$ cat src/rtl/noc_pkg.sv
// -----------------------------------------------------------------------------
// noc_pkg
// Shared types and default widths for the tile's network-injection logic.
//   inject_state_e : IDLE (nothing presented) / BUSY (packet held on i_*)
//   noc_pkt_t      : packet shape {vc, x, y, data} at the default widths; blocks
//                    built with other widths declare the same field order locally
// -----------------------------------------------------------------------------
package noc_pkg;

    localparam int N_REQ_DEF = 4;
    localparam int VC_W_DEF  = 3;
    localparam int X_W_DEF   = 2;
    localparam int Y_W_DEF   = 2;
    localparam int D_W_DEF   = 32;
    localparam int RATE_DEF  = 20;
    localparam int SIGMA_DEF = 3;
    localparam int CNT_W_DEF = 16;

    typedef enum logic {
        IDLE = 1'b0,
        BUSY = 1'b1
    } inject_state_e;

    typedef struct packed {
        logic [VC_W_DEF-1:0] vc;
        logic [X_W_DEF-1:0]  x;
        logic [Y_W_DEF-1:0]  y;
        logic [D_W_DEF-1:0]  data;
    } noc_pkt_t;

endpackage

$ cat src/rtl/rr_arbiter.sv
// -----------------------------------------------------------------------------
// rr_arbiter
// Combinational round-robin pick: grants the first set bit of elig at or above
// ptr, wrapping modulo N_REQ.
//   elig : request vector
//   ptr  : highest-priority index this cycle
//   gnt  : one-hot grant, all-zero when elig is all-zero
// -----------------------------------------------------------------------------
module rr_arbiter #(
    parameter int N_REQ = 4
) (
    input  logic [N_REQ-1:0]         elig,
    input  logic [$clog2(N_REQ)-1:0] ptr,
    output logic [N_REQ-1:0]         gnt
);

    localparam int PTR_W = $clog2(N_REQ);

    logic found;

    // Two fixed-order passes (indices >= ptr, then indices < ptr) give the
    // circular search without a variable index.
    // NOTE: every output of a combinational block gets a default first, so no
    // path leaves it unassigned and no latch is inferred.
    always_comb begin
        gnt   = '0;
        found = 1'b0;
        for (int i = 0; i < N_REQ; i++) begin
            if (!found && elig[i] && (PTR_W'(i) >= ptr)) begin
                gnt[i] = 1'b1;
                found  = 1'b1;
            end
        end
        for (int i = 0; i < N_REQ; i++) begin
            if (!found && elig[i] && (PTR_W'(i) < ptr)) begin
                gnt[i] = 1'b1;
                found  = 1'b1;
            end
        end
    end

endmodule

$ cat src/rtl/inject_arbiter.sv
// -----------------------------------------------------------------------------
// inject_arbiter
// Shares one router injection port among N_REQ local packet sources. A
// round-robin pick registers the winner's packet onto i_*, where it is held
// until i_ack. A new packet may load in the ack cycle, so streams have no
// bubble.
//   req_v / req_gnt           : per-requester valid and one-hot grant (comb.)
//   req_vc/x/y/data           : flattened packet fields, slice i = requester i
//   i_v/i_vc/i_x/i_y/i_data   : held packet toward the router
//   i_ack                     : router accepted the held packet
//   i_b                       : one-hot of i_vc while i_v, else 0
//   sent_cnt                  : acknowledged packets since reset (wraps)
// Build option: define INJECT_ARB_SHAPING_EN to add a per-requester token
// bucket (depth SIGMA, +1 token every RATE cycles) gating eligibility.
// -----------------------------------------------------------------------------
module inject_arbiter
    import noc_pkg::*;
#(
    parameter int N_REQ = N_REQ_DEF,
    parameter int VC_W  = VC_W_DEF,
    parameter int X_W   = X_W_DEF,
    parameter int Y_W   = Y_W_DEF,
    parameter int D_W   = D_W_DEF,
    parameter int RATE  = RATE_DEF,
    parameter int SIGMA = SIGMA_DEF,
    parameter int CNT_W = CNT_W_DEF
) (
    input  logic                  clk,
    input  logic                  rst_n,
    input  logic [N_REQ-1:0]      req_v,
    output logic [N_REQ-1:0]      req_gnt,
    input  logic [N_REQ*VC_W-1:0] req_vc,
    input  logic [N_REQ*X_W-1:0]  req_x,
    input  logic [N_REQ*Y_W-1:0]  req_y,
    input  logic [N_REQ*D_W-1:0]  req_data,
    output logic                  i_v,
    input  logic                  i_ack,
    output logic [VC_W-1:0]       i_vc,
    output logic [X_W-1:0]        i_x,
    output logic [Y_W-1:0]        i_y,
    output logic [D_W-1:0]        i_data,
    output logic [VC_W-1:0]       i_b,
    output logic [CNT_W-1:0]      sent_cnt
);

    localparam int PTR_W = $clog2(N_REQ);

    if (N_REQ < 2 || RATE < 1 || SIGMA < 1) begin : g_bad_param
        $error("inject_arbiter: N_REQ must be >= 2, RATE and SIGMA >= 1");
    end

    typedef struct packed {
        logic [VC_W-1:0] vc;
        logic [X_W-1:0]  x;
        logic [Y_W-1:0]  y;
        logic [D_W-1:0]  data;
    } pkt_t;

    inject_state_e    state_q, state_d;
    logic [PTR_W-1:0] ptr_q, ptr_d;
    pkt_t             pkt_q, pkt_d;
    logic [CNT_W-1:0] cnt_q, cnt_d;

    logic             can_load;
    logic [N_REQ-1:0] elig;
    logic [N_REQ-1:0] arb_gnt;

    // i_ack only matters while a packet is held.
    assign can_load = (state_q == IDLE) || i_ack;

`ifdef INJECT_ARB_SHAPING_EN
    localparam int TOK_W  = $clog2(SIGMA + 1);
    localparam int RATE_W = (RATE > 1) ? $clog2(RATE) : 1;

    logic [TOK_W-1:0]  tok_q [N_REQ];
    logic [TOK_W-1:0]  tok_d [N_REQ];
    logic [RATE_W-1:0] rate_q, rate_d;
    logic              refill;

    assign refill = (rate_q == RATE_W'(RATE - 1));
    assign rate_d = refill ? '0 : rate_q + 1'b1;

    always_comb begin
        for (int i = 0; i < N_REQ; i++) begin
            elig[i] = req_v[i] && (tok_q[i] != '0);
        end
    end

    // A refill landing in a grant cycle cancels the spend, so a full bucket
    // stays full rather than dipping to SIGMA-1.
    always_comb begin
        for (int i = 0; i < N_REQ; i++) begin
            tok_d[i] = tok_q[i];
            if (req_gnt[i] && !refill) begin
                tok_d[i] = tok_q[i] - 1'b1;
            end else if (refill && !req_gnt[i] && (tok_q[i] != TOK_W'(SIGMA))) begin
                tok_d[i] = tok_q[i] + 1'b1;
            end
        end
    end

    always_ff @(posedge clk or negedge rst_n) begin
        if (!rst_n) begin
            rate_q <= '0;
            for (int i = 0; i < N_REQ; i++) begin
                tok_q[i] <= TOK_W'(SIGMA);
            end
        end else begin
            rate_q <= rate_d;
            for (int i = 0; i < N_REQ; i++) begin
                tok_q[i] <= tok_d[i];
            end
        end
    end
`else
    assign elig = req_v;
`endif

    rr_arbiter #(
        .N_REQ (N_REQ)
    ) u_rr_arbiter (
        .elig (elig),
        .ptr  (ptr_q),
        .gnt  (arb_gnt)
    );

    assign req_gnt = can_load ? arb_gnt : '0;

    always_comb begin
        state_d = state_q;
        ptr_d   = ptr_q;
        pkt_d   = pkt_q;
        cnt_d   = cnt_q;

        if ((state_q == BUSY) && i_ack) begin
            cnt_d = cnt_q + 1'b1;
        end

        if (can_load) begin
            state_d = IDLE;
            for (int i = 0; i < N_REQ; i++) begin
                if (req_gnt[i]) begin
                    state_d    = BUSY;
                    pkt_d.vc   = req_vc[i*VC_W +: VC_W];
                    pkt_d.x    = req_x[i*X_W +: X_W];
                    pkt_d.y    = req_y[i*Y_W +: Y_W];
                    pkt_d.data = req_data[i*D_W +: D_W];
                    ptr_d      = (i == N_REQ - 1) ? '0 : PTR_W'(i + 1);
                end
            end
        end
    end

    // NOTE: state registers use non-blocking assignment so every flop samples
    // the pre-edge value of every other flop.
    always_ff @(posedge clk or negedge rst_n) begin
        if (!rst_n) begin
            state_q <= IDLE;
            ptr_q   <= '0;
            pkt_q   <= '0;
            cnt_q   <= '0;
        end else begin
            state_q <= state_d;
            ptr_q   <= ptr_d;
            pkt_q   <= pkt_d;
            cnt_q   <= cnt_d;
        end
    end

    assign i_v      = (state_q == BUSY);
    assign i_vc     = pkt_q.vc;
    assign i_x      = pkt_q.x;
    assign i_y      = pkt_q.y;
    assign i_data   = pkt_q.data;
    assign sent_cnt = cnt_q;

    always_comb begin
        for (int k = 0; k < VC_W; k++) begin
            i_b[k] = i_v && (pkt_q.vc == VC_W'(k));
        end
    end

endmodule

$ cat config.mk
export PLATFORM = asap7
export DESIGN_NAME = inject_arbiter
export DESIGN_NICKNAME = d
export VERILOG_FILES = /design/src/rtl/noc_pkg.sv /design/src/rtl/rr_arbiter.sv /design/src/rtl/inject_arbiter.sv
export SDC_FILE = /design/constraint.sdc
export NUM_CORES = 1
export LEC_CHECK = 0
export BUFFER_PORTS_ARGS = -buffer_cell BUFx4_ASAP7_75t_R
export CORE_MARGIN = 1
export CORE_UTILIZATION = 40
export CORNER = TC
export DETAILED_ROUTE_END_ITERATION = 8
export PLACE_DENSITY = 0.83
export SETUP_SLACK_MARGIN = 5.0
export SYNTH_ARGS = -nofsm -noshare
export SYNTH_HDL_FRONTEND = slang
export SYNTH_SLANG_ARGS = --single-unit
$ cat constraint.sdc
# times in ps, capacitances in fF
create_clock -name clk -period 312 [get_ports clk]
set_clock_uncertainty 10 [all_clocks]
set_input_delay 15.6 -clock clk [delete_from_list [all_inputs] [get_ports clk]]
set_output_delay 15.6 -clock clk [all_outputs]
set_load 10 [all_outputs]
==> results of run 1 <==
sequential cells by signal (all words and copies together) (netlist names):
name,cells
ptr_q,2
i_v,1
i_data,32
i_x,2
sent_cnt,16
i_vc,3
i_y,2
routing by layer:
layer | up-vias | global-route usage, %
M7 | - | 0
M6 | 0 | 0
M5 | 0 | 4.75
M4 | 138 | 4.70
M3 | 551 | 25.0
M2 | 3362 | 23.4
M1 | 2433 | -
power groups by stage:
stage | combinational (mW) | sequential [mW] | clock [mW]
after global routing | 1.75 | 0.449 | 0.189
after floorplan | 1.15 | 0.442 | 0
after global placement | 1.50 | 0.449 | 0
after detailed placement | 1.51 | 0.452 | 0
final | 1.70 | 0.444 | 0.178
after CTS | 1.67 | 0.444 | 0.181
what timing repair did:
action,CTS,global route
pin swaps,18,8
hold buffers,81,4
endpoints found under the hold margin,99,9
gates cloned,3,1
endpoints found under the setup margin,49,53
setup buffers,15,5
worst max-delay path by stage:
stage                                         to  cells after the start
after floorplan           i_data[11]$_DFFE_PN0P_                      9
after global placement     i_data[1]$_DFFE_PN0P_                      7
after detailed placement  i_data[28]$_DFFE_PN0P_                      9
after CTS                             req_gnt[2]                      7
after global routing      i_data[30]$_DFFE_PN0P_                      9
final                      i_data[0]$_DFFE_PN0P_                      7
layout make-up:
cell class	instances	area, sq um
inverter	80	3.59
sequential	58	22.0
multi-input combinational	301	32.8
timing repair buffer	375	38.0
tap	90	2.62
fill	728	46.9
tie	58	2.54
clock buffer	13	1.55
clock inverter	3	0.248
cells in the mapped netlist:
| cell | number |
|---|---|
| OR4x2 | 2 |
| TIEHIx1 | 1 |
| DFFASRHQNx1 | 58 |
| AND2x2 | 7 |
| NOR2x1 | 4 |
| AOI22x1 | 1 |
| OAI21x1 | 22 |
| BUFx2 | 32 |
| OA21x2 | 2 |
| XNOR2x2 | 11 |
| INVx1 | 78 |
| OA31x2 | 1 |
| AO211x2 | 1 |
| AO21x1 | 51 |
| BUFx3 | 5 |
| AO22x1 | 1 |
| OAI22x1 | 16 |
| OA22x2 | 24 |
| OR3x1 | 45 |
| OA211x2 | 40 |
| OR5x1 | 1 |
| AND4x1 | 4 |
| OR2x2 | 2 |
| INVx2 | 2 |
| OR2x4 | 1 |
| BUFx4f | 2 |
| BUFx12f | 1 |
| NAND2x1 | 4 |
| AOI211x1 | 1 |
| BUFx6f | 3 |
| OR4x1 | 1 |
| OR3x2 | 2 |
| XNOR2x1 | 1 |
| AOI21x1 | 17 |
| AND3x1 | 39 |
metrics by stage:
step	area, sq um	power [mW]	utilization (%)
global route	103	2.39	68.8
floorplan	64.6	1.60	-
detailed placement	90.5	1.97	60.3
finish	103	2.32	68.8
CTS	102	2.29	67.9
global placement	90.5	1.95	60.3
logic make-up (layout without fill, tap and decap cells):
logic type | count (synthesis) | in the layout
other | 1 | 58
buffers and inverters | 123 | 471
AOI/OAI and AO/OA | 177 | 177
DFF | 58 | 58
xor gates and xnor gates | 12 | 12
and+or+nand+nor | 112 | 112
worst reg2reg max path, delay by kind of cell (launching register included):
family	cells	stage delay, ps
AO/OA/AOI/OAI	4	145
flip-flops	1	67
AND/OR/NAND/NOR	1	23
buffers and inverters	2	58
==> metrics.txt, run 1 <==
Via density 6.63; Top Family by Delay on Critical Path compound AO/OA/AOI/OAI gates; drt wl/cell 2.07 microns; Cell Area, Synth 61.8 sq um; Setup TNS -224 ps; CP Class reg2reg; maxcap violations 0; status finished with violations; Max clock buf depth 2; simple-gate portion of the synthesized area 16.2%; count of final hold-check violations 0; switching share of power 46.2%; Top Layer Used M5; fin worst setup slack -9.96 ps; nets 1046; WP data required 344 ps; wire length on M2 630 microns; Lkg Pwr 87.4 nW; Cell Pwr Density 22500 mW/mm^2; CP startpoint kind flip-flop; CTS clk-pin slew, worst paths 20 ps; vias after detailed routing 6484; internal power 1.25 mW; Compound-Gate Fraction of Synth Area 33.3%; Clock Latency Late Sink 62 ps; global route total overflow 0; Routed WL 2020 microns; Die ar. 208 sq um; minimum clock period 322 ps; Die Y 14.4 microns; num rows 45; pin count of the biggest net entering global routing 59; Remaining DRCs 0; clock power share 7.6%; first-pass GRT wire length 3180 microns; Peak Freq 3.11 GHz; Worst Tran Pin Value 120 ps; most common cell after layout, fill and taps aside BUFx4; CP bufs+invs 2; Hold Path Class in2reg; M3 WL 1010 microns; IO Count 226; DP Cell Count 853; fin cells 978; setup slack, reg-to-reg -10 ps; largest family of logic cells by synthesized area compound AO/OA/AOI/OAI gates; crit path DAT 354 ps; All-Layer GR Usage 11.8%; post-synthesis cell count 483; reg2reg start ptr_q[1]$_DFFE_PN0P_; Worst setup startpoint ptr_q[1]$_DFFE_PN0P_; adder-cell share of the synthesized area 0%; RePlAce Congestion 0.577; hold slack 3.95 ps; dpl ws -2.44 ps; Critical R2R Capture i_data[0]$_DFFE_PN0P_; die width 14.4 microns; most frequent cells in the layout 231 x BUFx4, 86 x BUFx2, 75 x INVx1; Num Clock Sinks 58; Comb pwr share 73.2%; failing checks negative setup slack; Synth top area share 35.6%; CTS tree built; Hold EP i_data[17]$_DFFE_PN0P_; Max IR drop VDD 6510 uV; worst reg-to-reg path cell count 7; Slew HR 62.5%; top area cells in the synthesized netlist DFFASRHQNx1 36%, OA211x2 7.5%, AO21x1 7.2%; HP Start req_data[81]; cell taking the most area after synthesis DFFASRHQNx1; NetSw 1.07 mW; Starting Density 41.2%; RSZ-0062 raised after global routing yes; worst path cell trace BUFx3 -> OAI21x1 -> AND2x2 -> OAI21x1 -> BUFx6f -> OA211x2 -> OAI22x1; area grow syn2layout 67.1%; Yosys cell types 35; synthesized flop and latch total 58; sequential share of the synthesized area 35.6%; share of cells above drive strength 1 55.6%; HPWL after DPL 1480 microns; Final ANT Viol Nets 0; # diodes 0; CTS H-Tree Depth 3; Iter 0 DRT Violations 165; Worst path slowest cell OA211x2; Slew Viols, Final 0; I/O Buffers 225; sequential share of power 19.1%; drt pass-1 iters 4; Worst setup EP type flip-flop; CP Max Fanout 56; number of global-route vias before repair 6449; max incr delay on CP 72 ps; CTS Root Cell BUFx4; post-synthesis xor/xnor area fraction 3.14%; core footprint 150 sq um; final-report setup violation count 43; CTS buffer count 9; cell mode on critical path OAI21x1; number of synthesis warnings 1; WL M4 255 microns; Tcrit/Tclk final 103%; Mean Syn Cell Area 0.128 sq um; WHS Path Cells 5
Power figures use the tool's default switching activity.
==> inputs of run 2 (changes only) <==
CTS_BUF_LIST = BUFx4_ASAP7_75t_R BUFx8_ASAP7_75t_R   (was default)
==> run 2 against run 1 <==
Fmax about the same. Setup slack improved by 0.21 ps. Non-clock buffer count unchanged. Sequential share of layout area about the same. Power decreased by 0.35%. Hold slack got worse by 0.12 ps. The flow still finishes with violations (negative setup slack). Final area about the same. First-iteration DRC count increased by 6.1%. Die area unchanged.
==> metrics.txt, run 2 (same netlist as run 1, synthesis figures left out) <==
status finished with violations; failing checks negative setup slack; Via density 6.58; max incr delay on CP 71 ps; CTS clk-pin slew, worst paths 20 ps; total power 2.31 mW; CP bufs+invs 2; RSZ-0062 raised after global routing yes; Clock Latency Late Sink 62 ps; first-pass GRT wire length 3170 microns; dpl ws -2.44 ps; CTS Root Cell BUFx4; Iter 0 DRT Violations 175; CP Max Fanout 56; pin count of the biggest net entering global routing 59; fin worst setup slack -9.75 ps; max reg flops 32; Remaining DRCs 0; fin cells 978; Num Clock Sinks 58; Die Y 14.4 microns; Max clock buf depth 2; Final ANT Viol Nets 0; Worst setup EP type flip-flop; M4 Usage GRT 4.70%; num rows 45; Comb pwr share 73.6%; Starting Density 41.2%; Worst path slowest cell OA211x2; NetSw 1.07 mW; GR Util M2 23.5%; minimum clock period 322 ps; number of global-route vias before repair 6439; crit path DAT 354 ps; Tcrit/Tclk final 103%; HPWL after DPL 1480 microns; M3 usage 24.9%; maxcap violations 0; die width 14.4 microns; drt wl/cell 2.06 microns; Worst Tran Pin Value 119 ps; core footprint 150 sq um; WP data required 344 ps; # diodes 0; CP startpoint kind flip-flop; RePlAce Congestion 0.577; Slew Viols, Final 0; clock power share 7.2%; Top Family by Delay on Critical Path compound AO/OA/AOI/OAI gates; Hold Path Class in2reg; share of cells above drive strength 1 55.6%; DP Cell Count 853; I/O Buffers 225; CTS buffer count 9; final-report setup violation count 42; Cell Pwr Density 22400 mW/mm^2; nets 1046; most frequent cells in the layout 232 x BUFx4, 85 x BUFx2, 75 x INVx1; internal power 1.24 mW; CP Class reg2reg; cell mode on critical path OAI21x1; Lkg Pwr 87.3 nW; worst path cell trace BUFx3 -> OAI21x1 -> AND2x2 -> OAI21x1 -> BUFx6f -> OA211x2 -> OAI22x1; Layout fillers 727; area grow syn2layout 67.0%; Most Used Layer, Global Route M3; CTS tree built; CTS H-Tree Depth 3; All-Layer GR Usage 11.8%; IO Count 226; hold slack 3.83 ps; sequential share of power 19.2%; Die ar. 208 sq um; count of final hold-check violations 0; Peak Freq 3.11 GHz; drt pass-1 iters 4; global route total overflow 0; most common cell after layout, fill and taps aside BUFx4; switching share of power 46.3%; Max IR drop VDD 6440 uV; Slew HR 63.0%; vias after detailed routing 6440; Routed WL 2010 microns
==> run 2: cell types whose count changed in the layout (fill, tap and decap cells not counted) <==
cell    before  now
BUFx10       1    0
BUFx6f      24   25
BUFx2       86   85
INVx2        4    5
BUFx4      231  232
BUFx3       31   30
==> run 2: per-layer routing <==
metal  vias to the layer above  wire length, microns
M7                           -                     0
M6                           0                     0
M4                         136                   266
M1                        2433                     -
M5                           0                   125
M3                         558                   998
M2                        3313                   620
==> run 2: worst reg2reg max path, stage by stage (launching register included) <==
cell and delay (ps):
DFFASRHQNx1 67, BUFx3 28, OAI21x1 10, AND2x2 23, OAI21x1 16, BUFx6f 31, OA211x2 102, OAI22x1 17
==> run 2: metrics by stage <==
| step | utilization, % | setup TNS, ps | instance area [sq um] |
|---|---|---|---|
| 2_1_floorplan | - | -138 | 64.6 |
| 3_3_place_gp | 60.3 | 0 | 90.5 |
| 3_5_place_dp | 60.3 | -44.8 | 90.5 |
| 4_1_cts | 67.8 | -103 | 102 |
| 5_1_grt | 68.7 | -538 | 103 |
| 6_report | 68.7 | -203 | 103 |
==> run 2: final timing paths <==
kind	start	endpoint	slack, ps	cells past startpoint
worst max-delay path	ptr_q[1]$_DFFE_PN0P_	i_data[0]$_DFFE_PN0P_	-10	7
worst min-delay path	req_data[81]	i_data[17]$_DFFE_PN0P_	4	5
worst max register to register	ptr_q[1]$_DFFE_PN0P_	i_data[0]$_DFFE_PN0P_	-10	7
worst min register to register	i_data[6]$_DFFE_PN0P_	i_data[6]$_DFFE_PN0P_	46	1
max in group asynchronous	rst_n	i_data[1]$_DFFE_PN0P_	237	5
min in group asynchronous	rst_n	i_data[13]$_DFFE_PN0P_	13	5
==> run 2: area by class of cell <==
cell class	count	area (sq um)	area share (%)
timing repair buffer	375	38.0	36.8
tie	58	2.54	2.46
clock inverter	4	0.306	0.297
clock buffer	12	1.37	1.33
tap	90	2.62	2.54
inverter	80	3.59	3.47
multi-input combinational	301	32.8	31.8
sequential	58	22.0	21.3
==> run 2: power groups by stage <==
stage	Clock (mW)	Sequential [mW]	Combinational, mW
finish	0.167	0.444	1.70
global route	0.179	0.449	1.76
CTS	0.170	0.444	1.67
detailed placement	0	0.452	1.51
global placement	0	0.449	1.50
floorplan	0	0.442	1.15
==> run 2: timing repair <==
action | in CTS | in global routing
setup buffers | 14 | 6
setup endpoints to repair | 49 | 53
pin swaps | 18 | 8
hold buffers | 81 | 4
hold endpoints to repair | 99 | 9
gates cloned | 3 | 1
==> inputs of run 3 (changes only) <==
PLACE_DENSITY = 0.81   (was 0.83)
TNS_END_PERCENT = 5   (was default)
==> run 3 against run 2 <==
Combinational power is 5% lower. Sequential power about the same. Final area shrank 2.4%. Highest routed layer unchanged. Largest cell class unchanged. Routed wire length increased by 1.1%. Clock power barely moved. Die area unchanged. The run still ends with negative setup slack unresolved. Non-clock buffer count fell by 15.
==> metrics.txt, run 3 (same netlist as run 1, synthesis figures left out) <==
setup slack, reg-to-reg -10 ps; Max clock buf depth 2; Worst path slowest cell DFFASRHQNx1; drt wl/cell 2.11 microns; fin cells 963; Routed WL 2040 microns; failing checks negative setup slack; HP Start req_data[78]; Cell Pwr Density 22000 mW/mm^2; Hold Path Class in2reg; pin count of the biggest net entering global routing 59; share of cells above drive strength 1 54.8%; reg2reg start ptr_q[0]$_DFFE_PN0P_; WP data required 346 ps; Slew Viols, Final 0; status finished with violations; Worst Tran Pin Value 101 ps; global route total overflow 0; Num Clock Sinks 58; RePlAce Congestion 0.576; Starting Density 41.2%; CTS Root Cell BUFx4; CTS buffer count 9; Max IR drop VDD 6000 uV; number of global-route vias before repair 6332; worst path cell trace INVx2 -> OA31x2 -> BUFx6f -> AO21x1 -> AO211x2 -> BUFx12f -> OAI21x1 -> OAI22x1; Final ANT Viol Nets 0; Peak Freq 3.10 GHz; Top Layer Used M5; Setup TNS -164 ps; crit path DAT 356 ps; most frequent cells in the layout 231 x BUFx4, 89 x BUFx2, 75 x INVx1; minimum clock period 322 ps; CP Class reg2reg; Die Y 14.4 microns; die width 14.4 microns; most common cell after layout, fill and taps aside BUFx4; I/O Buffers 225; Remaining DRCs 0; count of final hold-check violations 0; maxcap violations 0; worst reg-to-reg path cell count 8; core footprint 150 sq um; final-report setup violation count 30; CTS H-Tree Depth 3; Die ar. 208 sq um; Slew HR 68.6%; Hold EP i_data[14]$_DFFE_PN0P_; WHS Path Cells 5; Iter 0 DRT Violations 128; Clock Latency Late Sink 63 ps; Via density 6.77; DP Cell Count 849; total power 2.22 mW; max incr delay on CP 76 ps; CP startpoint kind flip-flop; WL M4 296 microns; max reg flops 32; Critical R2R Capture i_data[8]$_DFFE_PN0P_; drt pass-1 iters 4; nets 1031; num rows 45; fin worst setup slack -10.2 ps; M3 WL 989 microns; Tcrit/Tclk final 103%; CTS clk-pin slew, worst paths 20 ps; dpl ws -8.08 ps; All-Layer GR Usage 11.8%; Worst setup EP type flip-flop; CTS tree built; Lkg Pwr 83.1 nW; # diodes 0; CP Max Fanout 15; HPWL after DPL 1460 microns; wire length on M2 624 microns; IO Count 226; hold slack 2.25 ps; vias after detailed routing 6521; first-pass GRT wire length 3140 microns; RSZ-0062 raised after global routing yes; area grow syn2layout 62.9%
[run 3: routing by layer]
layer | track usage, % | vias up
M6 | 0 | 0
M2 | 23.4 | 3371
M3 | 23.9 | 611
M5 | 4.77 | 0
M1 | - | 2403
M4 | 5.66 | 136
M7 | 0 | -
[run 3: layout make-up]
class                           count  area [sq um]
Tie cell                           58          2.54
Clock inverter                      4         0.306
Inverter                           80          3.57
Fill cell                         727          49.5
Multi-Input combinational cell    301          32.8
Sequential cell                    58          22.0
Tap cell                           90          2.62
Timing Repair Buffer              360          35.5
Clock buffer                       12          1.37
[run 3: through the flow]
stage / util, % / area [sq um]
5_1_grt: 67.1 / 101
3_5_place_dp: 60.1 / 90.3
4_1_cts: 66.6 / 100
2_1_floorplan: - / 64.5
6_report: 67.1 / 101
3_3_place_gp: 60.1 / 90.3
[run 3: what timing repair did]
action | CTS | global route
setup endpoints to repair | 47 | 51
hold buffers | 83 | 5
cloned | 2 | 0
setup buffers | 6 | 2
hold endpoints to repair | 99 | 6
pin swaps | 21 | 12
[run 3: critical path: cells and delay by family, from the launching register on]
family                 cells  cell delay [ps]
flip-flops                 1               76
buffers and inverters      3               74
AO/OA/AOI/OAI              5              136
[run 3: worst max path at each step]
stage | to | depth (start not counted) | start
after global routing | req_gnt[0] | 7 | ptr_q[0]$_DFFE_PN0P_
final | i_data[8]$_DFFE_PN0P_ | 8 | ptr_q[0]$_DFFE_PN0P_
after floorplan | i_data[11]$_DFFE_PN0P_ | 9 | ptr_q[0]$_DFFE_PN0P_
after global placement | sent_cnt[12]$_DFFE_PN0P_ | 6 | i_v$_DFFE_PN0P_
after CTS | req_gnt[0] | 7 | ptr_q[0]$_DFFE_PN0P_
after detailed placement | sent_cnt[12]$_DFFE_PN0P_ | 6 | i_v$_DFFE_PN0P_
[run 3: power by group]
group	leakage [nW]	internal, mW	switching (mW)
Sequential	10.5	0.377	0.0680
Clock	2.00	0.0835	0.0839
Combinational	70.6	0.704	0.904
